File: src/rtl/uart_ram_loader.sv
`default_nettype none
// ============================================================================
// Module   : uart_ram_loader
// Brief    : Receives a length-prefixed 8N1 UART image and writes it into RAM
//            while holding the CPU in reset.
// Revision : 1.0 - initial release
// ============================================================================
module uart_ram_loader #(
    parameter int CLKS_PER_BIT = 434
) (
    input  logic       clk_qzt,
    input  logic       reset_n,
    input  logic       rx_in,
    input  logic       start,
    output logic       cpu_hold,
    output logic       ram_write_en,
    output logic [7:0] ram_addr,
    output logic [7:0] ram_data,
    output logic       busy,
    output logic       done,
    output logic       frame_err,
    output logic [8:0] byte_count
);
    localparam int                c_TW   = $clog2(CLKS_PER_BIT);
    localparam logic [c_TW-1:0]   c_FULL = c_TW'(CLKS_PER_BIT - 1);
    localparam logic [c_TW-1:0]   c_HALF = c_TW'(CLKS_PER_BIT / 2 - 1);

    localparam logic [1:0] R_IDLE = 2'd0, R_START = 2'd1, R_DATA = 2'd2, R_STOP = 2'd3;
    localparam logic [1:0] L_IDLE = 2'd0, L_LEN = 2'd1, L_DATA = 2'd2, L_DONE = 2'd3;

    logic            r_rx_meta, r_rx_sync, r_rx_prev;
    logic [1:0]      r_rx_state, w_rx_next;
    logic [c_TW-1:0] r_timer;
    logic [2:0]      r_bit_idx;
    logic [7:0]      r_shift;
    logic            r_byte_valid, r_byte_err;
    logic            w_tick_full, w_tick_half, w_timer_clr, w_shift, w_stop_sample;

    logic [1:0]      r_ld_state, w_ld_next;
    logic [8:0]      r_len;
    logic            w_load_start, w_latch_len, w_take;

    // ---------------- receiver ----------------
    always_ff @(posedge clk_qzt or negedge reset_n) begin
        if (!reset_n) begin
            r_rx_meta <= 1'b1;
            r_rx_sync <= 1'b1;
            r_rx_prev <= 1'b1;
        end else begin
            r_rx_meta <= rx_in;
            r_rx_sync <= r_rx_meta;
            r_rx_prev <= r_rx_sync;
        end
    end

    always_ff @(posedge clk_qzt or negedge reset_n) begin
        if (!reset_n) r_rx_state <= R_IDLE;
        else          r_rx_state <= w_rx_next;
    end

    assign w_tick_full = (r_timer == c_FULL);
    assign w_tick_half = (r_timer == c_HALF);

    always_comb begin
        w_rx_next = r_rx_state;
        case (r_rx_state)
            R_IDLE:  if (r_rx_prev && !r_rx_sync) w_rx_next = R_START;
            R_START: if (w_tick_half) w_rx_next = r_rx_sync ? R_IDLE : R_DATA;
            R_DATA:  if (w_tick_full && (r_bit_idx == 3'd7)) w_rx_next = R_STOP;
            R_STOP:  if (w_tick_full) w_rx_next = R_IDLE;
            default: w_rx_next = R_IDLE;
        endcase
    end

    always_comb begin
        w_timer_clr   = (r_rx_state == R_IDLE) ||
                        ((r_rx_state == R_START) && w_tick_half) ||
                        ((r_rx_state == R_DATA) && w_tick_full);
        w_shift       = (r_rx_state == R_DATA) && w_tick_full;
        w_stop_sample = (r_rx_state == R_STOP) && w_tick_full;
    end

    always_ff @(posedge clk_qzt or negedge reset_n) begin
        if (!reset_n) begin
            r_timer      <= '0;
            r_bit_idx    <= 3'd0;
            r_shift      <= 8'd0;
            r_byte_valid <= 1'b0;
            r_byte_err   <= 1'b0;
        end else begin
            r_timer <= w_timer_clr ? '0 : r_timer + c_TW'(1);
            if (r_rx_state == R_IDLE) r_bit_idx <= 3'd0;
            else if (w_shift)         r_bit_idx <= r_bit_idx + 3'd1;
            if (w_shift) r_shift <= {r_rx_sync, r_shift[7:1]};
            r_byte_valid <= w_stop_sample && r_rx_sync;
            r_byte_err   <= w_stop_sample && !r_rx_sync;
        end
    end

    // ---------------- loader ----------------
    always_ff @(posedge clk_qzt or negedge reset_n) begin
        if (!reset_n) r_ld_state <= L_IDLE;
        else          r_ld_state <= w_ld_next;
    end

    always_comb begin
        w_ld_next = r_ld_state;
        case (r_ld_state)
            L_IDLE: if (start) w_ld_next = L_LEN;
            L_LEN:  if (r_byte_err) w_ld_next = L_IDLE;
                    else if (r_byte_valid) w_ld_next = L_DATA;
            L_DATA: if (r_byte_err) w_ld_next = L_IDLE;
                    else if (byte_count == r_len) w_ld_next = L_DONE;
            L_DONE: w_ld_next = L_IDLE;
            default: w_ld_next = L_IDLE;
        endcase
    end

    always_comb begin
        busy         = (r_ld_state != L_IDLE);
        cpu_hold     = (r_ld_state == L_LEN) || (r_ld_state == L_DATA);
        done         = (r_ld_state == L_DONE);
        w_load_start = (r_ld_state == L_IDLE) && start;
        w_latch_len  = (r_ld_state == L_LEN) && r_byte_valid;
        w_take       = (r_ld_state == L_DATA) && r_byte_valid && (byte_count != r_len);
    end

    always_ff @(posedge clk_qzt or negedge reset_n) begin
        if (!reset_n) begin
            ram_write_en <= 1'b0;
            ram_addr     <= 8'd0;
            ram_data     <= 8'd0;
            byte_count   <= 9'd0;
            frame_err    <= 1'b0;
            r_len        <= 9'd0;
        end else begin
            ram_write_en <= w_take;
            if (w_take) begin
                ram_data <= r_shift;
                ram_addr <= byte_count[7:0];
            end
            if (r_byte_err) frame_err <= 1'b1;
            // A new load request wins over a stray error in the same cycle
            if (w_load_start) begin
                byte_count <= 9'd0;
                ram_addr   <= 8'd0;
                frame_err  <= 1'b0;
            end else if (ram_write_en) begin
                byte_count <= byte_count + 9'd1;
            end
            if (w_latch_len) r_len <= (r_shift == 8'd0) ? 9'd256 : {1'b0, r_shift};
        end
    end
endmodule
`default_nettype wire

File: config.mk
export PLATFORM = asap7
export DESIGN_NAME = uart_ram_loader
export DESIGN_NICKNAME = d
export VERILOG_FILES = /design/src/rtl/uart_ram_loader.sv
export SDC_FILE = /design/constraint.sdc
export NUM_CORES = 1
export LEC_CHECK = 0
export ABC_AREA = 1
export ABC_CLOCK_PERIOD_IN_PS = 520
export BUFFER_PORTS_ARGS = -buffer_cell BUFx4_ASAP7_75t_R
export CAP_MARGIN = 0
export CORE_MARGIN = 2
export CORE_UTILIZATION = 60
export CORNER = TC
export CTS_CLUSTER_DIAMETER = 15
export DETAILED_ROUTE_END_ITERATION = 12
export GPL_ROUTABILITY_DRIVEN = 0
export PLACE_DENSITY = 0.84
export SETUP_SLACK_MARGIN = 10.0
export SYNTH_ARGS = -nofsm -noshare
export SYNTH_HDL_FRONTEND = slang
export SYNTH_SLANG_ARGS = --single-unit
File: constraint.sdc
# times in ps, capacitances in fF
create_clock -name clk_qzt -period 520 [get_ports clk_qzt]
set_clock_uncertainty 5 [all_clocks]
set_input_delay 104 -clock clk_qzt [delete_from_list [all_inputs] [get_ports clk_qzt]]
set_output_delay 104 -clock clk_qzt [all_outputs]
set_load 2 [all_outputs]
==> results.md, run 1 <==
* Status: complete, no violations
* H-tree Lvls at 3
* Final Setup Violations at 0
* Hold WC Path Type: input pin to flip-flop
* Post-CTS Setup Repair Bufs at 0
* Kind of critical path: flip-flop to primary output
* CP endpoint kind: primary output
* Core ar. at 77.0 µm²
* Max_cap viols at 0
* Flop pwr share at 38.7%
* Critical path's slowest cell: DFFASRHQNx1
* Hold_buf cts at 0
* Crit path capture: cpu_hold
* Die Ht at 13.0 µm
* DRT Pass-1 Iters at 3
* Reg2reg start: byte_count[3]
* Clock Latency Late Sink at 64 ps
* Worst reg-to-reg setup slack at 176 ps
* Final WS setup at 168 ps
* CTS root buffer: BUFx2
* Commonest non-fill, non-tap cells in the layout: 65 x DFFASRHQNx1, 65 x TIEHIx1, 55 x INVx1
* WL per Instance at 1.47 µm
* Cell internal pwr at 163 µW
* Layout area overhead at 18.6%
* Yosys warns at 1
* Residual DRC at 0
* PortBufs at 33
* Leak at 42.3 nW
* Setup TNS at 0 ps
* # IOs at 34
* Antenna cells at 0
* Achievable Freq at 2.84 GHz
* Gr ovfl total at 0
* Largest net degree at the start of global routing at 66
* Clock power frac at 30.0%
* Sequential area share after synthesis at 51.1%
* TritonCTS Sinks at 65
* Mapped Area at 48.2 µm²
* Fin crit share at 67.7%
* CP Depth at 4
* Switching part of the total at 43.4%
* Mean Syn Cell Area at 0.147 µm²
* Share of cells above drive strength 1 at 18.7%
* Num CTS Buffers at 9
* CP top delay family: flip-flops
* Total Routing Usage GR at 5.74%
* Net Sw Power at 124 µW
* Global-route wire length before repair at 1.27 mm
* Pwr/cell area at 5010 nW/µm²
* Pwr Total at 287 µW
* Setup crit start kind: flip-flop
* Post-DP HPWL at 583 µm
* Worst slew pin tran at 188 ps
* Starting Density at 62.7%
* Full die area at 168 µm²
* Via count at 2945
* RSZ-0062 raised after global routing: no
* Final WL at 740 µm
* Worst Path Max Fanout at 5
* Flops & latches, synth at 65
* Crit path top cell by count: NAND2x1
* Asr flop ratio synth at 100%
* Worst Path Buf+Inv at 2
* CP Data Required Time at 411 ps
* Peak supply drop at 2450 µV
* Critical-path cell list: INVx1 > NAND2x1 > NAND2x1 > BUFx4
* Count of final hold-check violations at 0
* Crit path time final at 352 ps
* Gate power share at 31.4%
* Vias/cell at 5.87
* Critical Path AT at 243 ps
* Dominant synthesized flop cell: DFFASRHQNx1
* Critical Path Max Stage Delay at 81 ps
* Die Span X at 13.0 µm
* Final nets at 437
* Finished Core Util at 74.4%
* Final slew viol count at 0
* Count of cell types in the netlist at 31
* Worst-path clk slew at 35 ps
* Reg-to-reg endpoint: ram_addr[1]
* Cts repair resizes at 0
* Synth Instances at 329
* R2R depth at 7
* Initial drt markers at 108
* Maximum clock path buffer count at 2
* Slew HR at 41.2%
* Vias in the first global route at 2842
* Beginning of the critical path: r_ld_state[1]
* Antenna viol nets, final at 0
* # rows at 32
* Place WS at 178 ps
* CTS tree: built
## Yosys cell counts (4+ instances only)
cell type	count	area, µm²
NAND3x1	5	0.802
OA21x2	5	0.510
OR3x1	7	0.612
DFFASRHQNx1	65	24.6
INVx1	55	2.41
AND2x2	5	0.437
XOR2x2	10	1.60
AOI21x1	4	0.467
NAND2x1	36	3.15
AO21x1	20	1.75
AND3x1	8	0.700
OAI21x1	31	3.62
NOR2x1	53	4.64
## worst min path at each step
stage	endpoint	cells past startpoint	start	slack [ps]
floorplan	r_rx_sync	1	r_rx_meta	42
global placement	r_rx_sync	1	r_rx_meta	42
detailed placement	r_rx_sync	1	r_rx_meta	42
CTS	r_rx_meta	1	rx_in	35
global route	r_rx_meta	1	rx_in	31
finish	r_rx_meta	1	rx_in	38
## layer usage
metal  vias to the layer above  track usage, %  routed length, µm
M1                        1166               -                  -
M2                        1614            11.9                258
M3                         136            12.6                393
M4                          29            1.55                 64
M5                           0            1.85                 24
M6                           0               0                  0
M7                           -               0                  0
## state kept, by name, indices dropped and copies added, names as in the netlist, 2 cells and up
signal,count
r_len,9
r_timer,9
r_rx_state,2
ram_data,8
ram_addr,8
byte_count,9
r_bit_idx,3
r_ld_state,2
r_shift,8
## metrics by stage
stage	hold WS [ps]	area, µm²	cells
after floorplan	41.6	51.0	393
after global placement	41.7	55.9	486
after detailed placement	42.3	55.9	486
after CTS	35.1	57.2	502
after global routing	31.0	57.2	502
final	37.6	57.2	502
## cell families after synthesis
family	count (synthesis)	share of synthesized area, %
AOI/OAI and AO/OA	65	14.7
xor gates and xnor gates	13	4.32
buffers and inverters	63	6.29
DFF	65	51.1
other	1	0.0907
and+or+nand+nor	122	23.5
## power groups by stage
stage          sequential (mW)  combinational (mW)  clock (mW)
2_1_floorplan            0.113              0.0738           0
3_3_place_gp             0.114              0.0892           0
3_5_place_dp             0.114              0.0907           0
4_1_cts                  0.111              0.0909      0.0877
5_1_grt                  0.112              0.0952      0.0925
6_report                 0.111              0.0901      0.0860
## layout make-up
type | instances | area (µm²)
fillers | 406 | 19.7
multi-input cells | 200 | 20.5
tie cells | 65 | 2.84
well taps | 64 | 1.87
flip-flops and latches | 65 | 24.6
inverters | 59 | 2.65
repair buffers | 33 | 3.37
clock buffers | 10 | 0.831
clock inverters | 6 | 0.510
## worst register-to-register path, stage delays in order (launching register included)
cell,delay [ps]
DFFASRHQNx1,82
XOR2x2,39
NOR2x1,13
AND2x4,22
INVx3,9
OAI21x1,81
NAND2x2,52
OAI21x1,21
No activity file was read; power rests on OpenSTA's default activity.
==> inputs of run 2 (changes only) <==
--- a/config.mk
+++ b/config.mk
@@ -6,16 +6,16 @@
 export NUM_CORES = 1
 export LEC_CHECK = 0
 export ABC_AREA = 1
-export ABC_CLOCK_PERIOD_IN_PS = 520
+export ABC_CLOCK_PERIOD_IN_PS = 320
 export BUFFER_PORTS_ARGS = -buffer_cell BUFx4_ASAP7_75t_R
 export CAP_MARGIN = 0
 export CORE_MARGIN = 2
-export CORE_UTILIZATION = 60
+export CORE_UTILIZATION = 54
 export CORNER = TC
 export CTS_CLUSTER_DIAMETER = 15
 export DETAILED_ROUTE_END_ITERATION = 12
 export GPL_ROUTABILITY_DRIVEN = 0
-export PLACE_DENSITY = 0.84
+export PLACE_DENSITY = 0.8
 export SETUP_SLACK_MARGIN = 10.0
 export SYNTH_ARGS = -nofsm -noshare
 export SYNTH_HDL_FRONTEND = slang
==> constraint.sdc (replaced) <==
# times in ps, capacitances in fF
create_clock -name clk_qzt -period 320 [get_ports clk_qzt]
set_clock_uncertainty 5 [all_clocks]
set_input_delay 64 -clock clk_qzt [delete_from_list [all_inputs] [get_ports clk_qzt]]
set_output_delay 64 -clock clk_qzt [all_outputs]
set_load 2 [all_outputs]
==> run 2 against run 1 <==
Register-to-register slack worse by 150 ps. Non-clock buffer count up 8. Routed wire length up 4.6%. Hold slack worse by 33 ps. First-iteration DRC count down 2.8%. Sequential power up 61%. Critical path depth unchanged. Combinational power up 74%. Global-route usage down 0.22 points. Critical endpoint unchanged.
==> results.md, run 2 (synthesis gave the netlist of run 1 again) <==
* Total Routing Usage GR at 5.52%
* Cell internal pwr at 309 µW
* R2R depth at 8
* Final WL at 774 µm
* M3 Wirelength at 403 µm
* Setup crit start kind: flip-flop
* Gate power share at 30.8%
* Critical Path AT at 232 ps
* DRT Pass-1 Iters at 2
* Final Setup Violations at 0
* Slew HR at 45.8%
* Leak at 44.1 nW
* # IOs at 34
* Global-route wire length before repair at 1.32 mm
* Vias in the first global route at 2922
* Share of cells above drive strength 1 at 20.2%
* Crit path time final at 301 ps
* Switching part of the total at 39.4%
* CP endpoint kind: primary output
* CTS tree: built
* Filler Cells Inserted at 448
* PortBufs at 33
* Antenna cells at 0
* Final slew viol count at 0
* Count of final hold-check violations at 0
* Layout area overhead at 21.1%
* Worst-path clk slew at 36 ps
* Num CTS Buffers at 9
* M2 WL at 292 µm
* Net Sw Power at 201 µW
* Largest net degree at the start of global routing at 55
* Die Span X at 13.5 µm
* Peak supply drop at 3290 µV
* Reg-to-reg endpoint: byte_count[7]
* Kind of critical path: flip-flop to primary output
* Vias/cell at 5.77
* Full die area at 181 µm²
* Post-DP HPWL at 586 µm
* Core ar. at 86.3 µm²
* # rows at 34
* Achievable Freq at 3.32 GHz
* Final nets at 445
* RSZ-0062 raised after global routing: yes
* Worst Path Max Fanout at 6
* Hold WC Path Type: input pin to async pin
* Status: complete, no violations
* Die Ht at 13.5 µm
* Worst slew pin tran at 173 ps
* Setup TNS at 0 ps
* Fin crit share at 94.0%
* Post-DP Area at 56.4 µm²
* Antenna viol nets, final at 0
* Maximum clock path buffer count at 2
* WL per Instance at 1.51 µm
* Initial drt markers at 105
* CTS root buffer: BUFx2
* Reg2reg start: byte_count[0]
* Flop pwr share at 35.2%
* Clock power frac at 34.0%
* Pwr/cell area at 8720 nW/µm²
* Hold_ws at 5.04 ps
* Commonest non-fill, non-tap cells in the layout: 65 x DFFASRHQNx1, 65 x TIEHIx1, 55 x INVx1
* Wire length on M4 at 64 µm
* CP Data Required Time at 251 ps
* Gr ovfl total at 0
* Final Cell Area at 58.4 µm²
* Max layer used: M5
* Residual DRC at 0
* Biggest regs: byte_count (9), r_len (9), r_timer (9)
* Max_cap viols at 0
* TritonCTS Sinks at 65
* Via count at 2965
* H-tree Lvls at 3
* Worst reg-to-reg setup slack at 30 ps
* Clock Latency Late Sink at 63 ps
* Starting Density at 55.9%
-- run 2: metal layers --
layer | vias to the layer above | global-route usage (%)
M7 | - | 0
M6 | 0 | 0
M5 | 0 | 1.42
M4 | 28 | 1.95
M3 | 145 | 11.5
M2 | 1610 | 11.9
M1 | 1182 | -
-- run 2: how the worst max path moves through the flow --
stage	cells past startpoint	slack [ps]	startpoint	to
floorplan	8	38	byte_count[3]	ram_data[7]
global placement	8	38	byte_count[0]	ram_data[6]
detailed placement	8	36	byte_count[0]	ram_data[7]
CTS	4	10	r_ld_state[0]	cpu_hold
global route	4	7	r_ld_state[0]	cpu_hold
finish	4	19	r_ld_state[0]	cpu_hold
-- run 2: layout make-up --
class	instances	area [µm²]	area share, %
multi-input cells	200	20.5	35.1
tie cells	65	2.84	4.87
repair buffers	41	4.07	6.96
inverters	59	2.65	4.54
clock inverters	2	0.175	0.299
flip-flops and latches	65	24.6	42.2
clock buffers	14	1.55	2.64
well taps	68	1.98	3.39
-- run 2: power by group through the flow --
stage                     sequential, mW  clock, mW  combinational [mW]
after floorplan                    0.184          0               0.120
after global routing               0.181      0.184               0.165
after detailed placement           0.186          0               0.148
final                              0.179      0.173               0.157
after global placement             0.186          0               0.146
after CTS                          0.179      0.175               0.154
-- run 2: stage by stage --
step	power (mW)	util (%)	worst slack [ps]	instances
detailed placement	0.334	65.3	36.2	494
global placement	0.332	65.3	38.2	494
finish	0.510	67.7	19.1	514
global route	0.530	67.7	6.84	514
CTS	0.508	67.6	10.5	513
floorplan	0.304	-	37.5	393
-- run 2: timing repair --
item | in CTS | in global routing
resized for setup | 0 | 1
setup buffers | 2 | 1
pin swaps | 0 | 2
hold buffers | 1 | 0
hold endpoints to repair | 1 | 0
setup endpoints to repair | 1 | 1
-- run 2: critical path: stages (launching register included) --
cell and delay (ps):
DFFASRHQNx1 82, INVx1 22, NAND2x1 28, NAND2x1 16
BUFx4f 22
==> inputs of run 3 (changes only) <==
--- a/config.mk
+++ b/config.mk
@@ -6,16 +6,16 @@
 export NUM_CORES = 1
 export LEC_CHECK = 0
 export ABC_AREA = 1
-export ABC_CLOCK_PERIOD_IN_PS = 320
+export ABC_CLOCK_PERIOD_IN_PS = 300
 export BUFFER_PORTS_ARGS = -buffer_cell BUFx4_ASAP7_75t_R
 export CAP_MARGIN = 0
 export CORE_MARGIN = 2
-export CORE_UTILIZATION = 54
+export CORE_UTILIZATION = 50
 export CORNER = TC
 export CTS_CLUSTER_DIAMETER = 15
 export DETAILED_ROUTE_END_ITERATION = 12
 export GPL_ROUTABILITY_DRIVEN = 0
-export PLACE_DENSITY = 0.8
+export PLACE_DENSITY = 0.73
 export SETUP_SLACK_MARGIN = 10.0
 export SYNTH_ARGS = -nofsm -noshare
 export SYNTH_HDL_FRONTEND = slang
==> constraint.sdc (replaced) <==
# times in ps, capacitances in fF
create_clock -name clk_qzt -period 300 [get_ports clk_qzt]
set_clock_uncertainty 5 [all_clocks]
set_input_delay 60 -clock clk_qzt [delete_from_list [all_inputs] [get_ports clk_qzt]]
set_output_delay 60 -clock clk_qzt [all_outputs]
set_load 2 [all_outputs]
==> run 3 against run 2 <==
Via count grew 0.34%. Sequential share of layout area decreased by 0.83 points. Critical path depth is the same. Power up 6.3%. Cell count is 2.5% higher. Combinational power grew 27%.
==> results.md, run 3 (synthesis gave the netlist of run 1 again) <==
* Status: complete, no violations
* Post-DP Area at 57.3 µm²
* Hold WC Path Type: input pin to flip-flop
* Die Ht at 13.8 µm
* Layout Cells excl Fill at 527
* Post-DP HPWL at 597 µm
* Gate power share at 36.9%
* CTS tree: built
* WL per Instance at 1.50 µm
* Commonest non-fill, non-tap cells in the layout: 65 x DFFASRHQNx1, 65 x TIEHIx1, 54 x INVx1
* Antenna cells at 0
* Count of final hold-check violations at 0
* Starting Density at 52.5%
* Setup TNS at 0 ps
* Vias in the first global route at 2913
* M3 Wirelength at 421 µm
* Hold_ws at 12.3 ps
* Num CTS Buffers at 9
* Critical Path AT at 220 ps
* Final slew viol count at 0
* Share of cells above drive strength 1 at 22.5%
* Crit path time final at 285 ps
* Pwr/cell area at 9090 nW/µm²
* Achievable Freq at 3.51 GHz
* CP endpoint kind: primary output
* # rows at 35
* Gr ovfl total at 0
* Total Routing Usage GR at 5.22%
* Setup crit start kind: flip-flop
* Full die area at 191 µm²
* Worst slew pin tran at 143 ps
* Core ar. at 91.9 µm²
* Finished Core Util at 64.9%
* Cell internal pwr at 327 µW
* M2 WL at 314 µm
* Via count at 2975
* Biggest regs: byte_count (9), r_len (9), r_timer (9)
* DRT Pass-1 Iters at 2
* CP Data Required Time at 235 ps
* TritonCTS Sinks at 65
* H-tree Lvls at 3
* Antenna viol nets, final at 0
* Flop pwr share at 34.3%
* Residual DRC at 0
* Final Cell Area at 59.6 µm²
* Global-route wire length before repair at 1.33 mm
* Largest net degree at the start of global routing at 57
* Vias/cell at 5.65
* Final Setup Violations at 0
* Wire length on M4 at 36 µm
* Switching part of the total at 39.7%
* Max_cap viols at 0
* Clock Latency Late Sink at 63 ps
* RSZ-0062 raised after global routing: yes
* Layout area overhead at 23.5%
* Net Sw Power at 215 µW
* Worst-path clk slew at 31 ps
* PortBufs at 33
* Die Span X at 13.8 µm
* Initial drt markers at 38
* Leak at 46.4 nW
* Kind of critical path: flip-flop to primary output
* CTS root buffer: BUFx2
* Fin crit share at 95.1%
* # placed instances at 505
* Maximum clock path buffer count at 2
* # IOs at 34
* Peak supply drop at 4140 µV
* Final nets at 457
* Worst Path Max Fanout at 4
* Slew HR at 55.5%
* Final WL at 788 µm
* Clock power frac at 28.8%
-- run 3: metal layers --
| layer | track usage [%] | part of all wire, % |
|---|---|---|
| M7 | 0 | 0 |
| M6 | 0 | 0 |
| M5 | 1.69 | 2.0 |
| M4 | 1.33 | 4.6 |
| M3 | 11.2 | 53 |
| M2 | 11.1 | 40 |
-- run 3: repair_timing --
item                                    4_1_cts  5_1_grt
hold buffers                                  1        0
hold endpoints to repair                      1        0
gates cloned                                  0        0
pin swaps                                     0        3
endpoints found under the setup margin        1       10
setup buffers                                 2        4
gates resized for setup                       1        7
-- run 3: path summary, 6_finish.rpt --
path | startpoint | endpoint | slack [ps] | depth (start not counted)
max in group asynchronous | reset_n | r_len[2] | 197 | 2
setup / recovery | r_ld_state[0] | cpu_hold | 15 | 4
setup reg to reg | byte_count[0] | byte_count[7] | 25 | 8
hold / removal | rx_in | r_rx_meta | 12 | 2
min in group asynchronous | reset_n | ram_addr[2] | 14 | 1
hold reg to reg | r_rx_meta | r_rx_sync | 40 | 1
-- run 3: power groups by stage --
stage	Clock (mW)	Sequential [mW]	Combinational, mW
after global placement	0	0.193	0.171
after CTS	0.159	0.186	0.184
after global routing	0.167	0.187	0.212
final	0.156	0.186	0.200
after detailed placement	0	0.193	0.173
after floorplan	0	0.196	0.128
-- run 3: final cells by class --
cell class / count / area, µm²
Clock buffer: 13 / 1.25
Clock inverter: 2 / 0.146
Fill cell: 496 / 32.3
Inverter: 59 / 2.68
Multi-Input combinational cell: 200 / 20.6
Sequential cell: 65 / 24.6
Tap cell: 70 / 2.04
Tie cell: 65 / 2.84
Timing Repair Buffer: 53 / 5.35
-- run 3: critical path, cell delays in order (launching register included) --
cell	delay (ps)
DFFASRHQNx1	74
INVx1	19
NAND2x1	28
NAND2x1	15
BUFx4f	21
-- run 3: through the flow --
stage,worst slack (ps),power [mW]
final,14.7,0.542
after detailed placement,19.7,0.366
after global placement,26.9,0.364
after floorplan,17.5,0.324
after CTS,6.95,0.530
after global routing,1.92,0.566
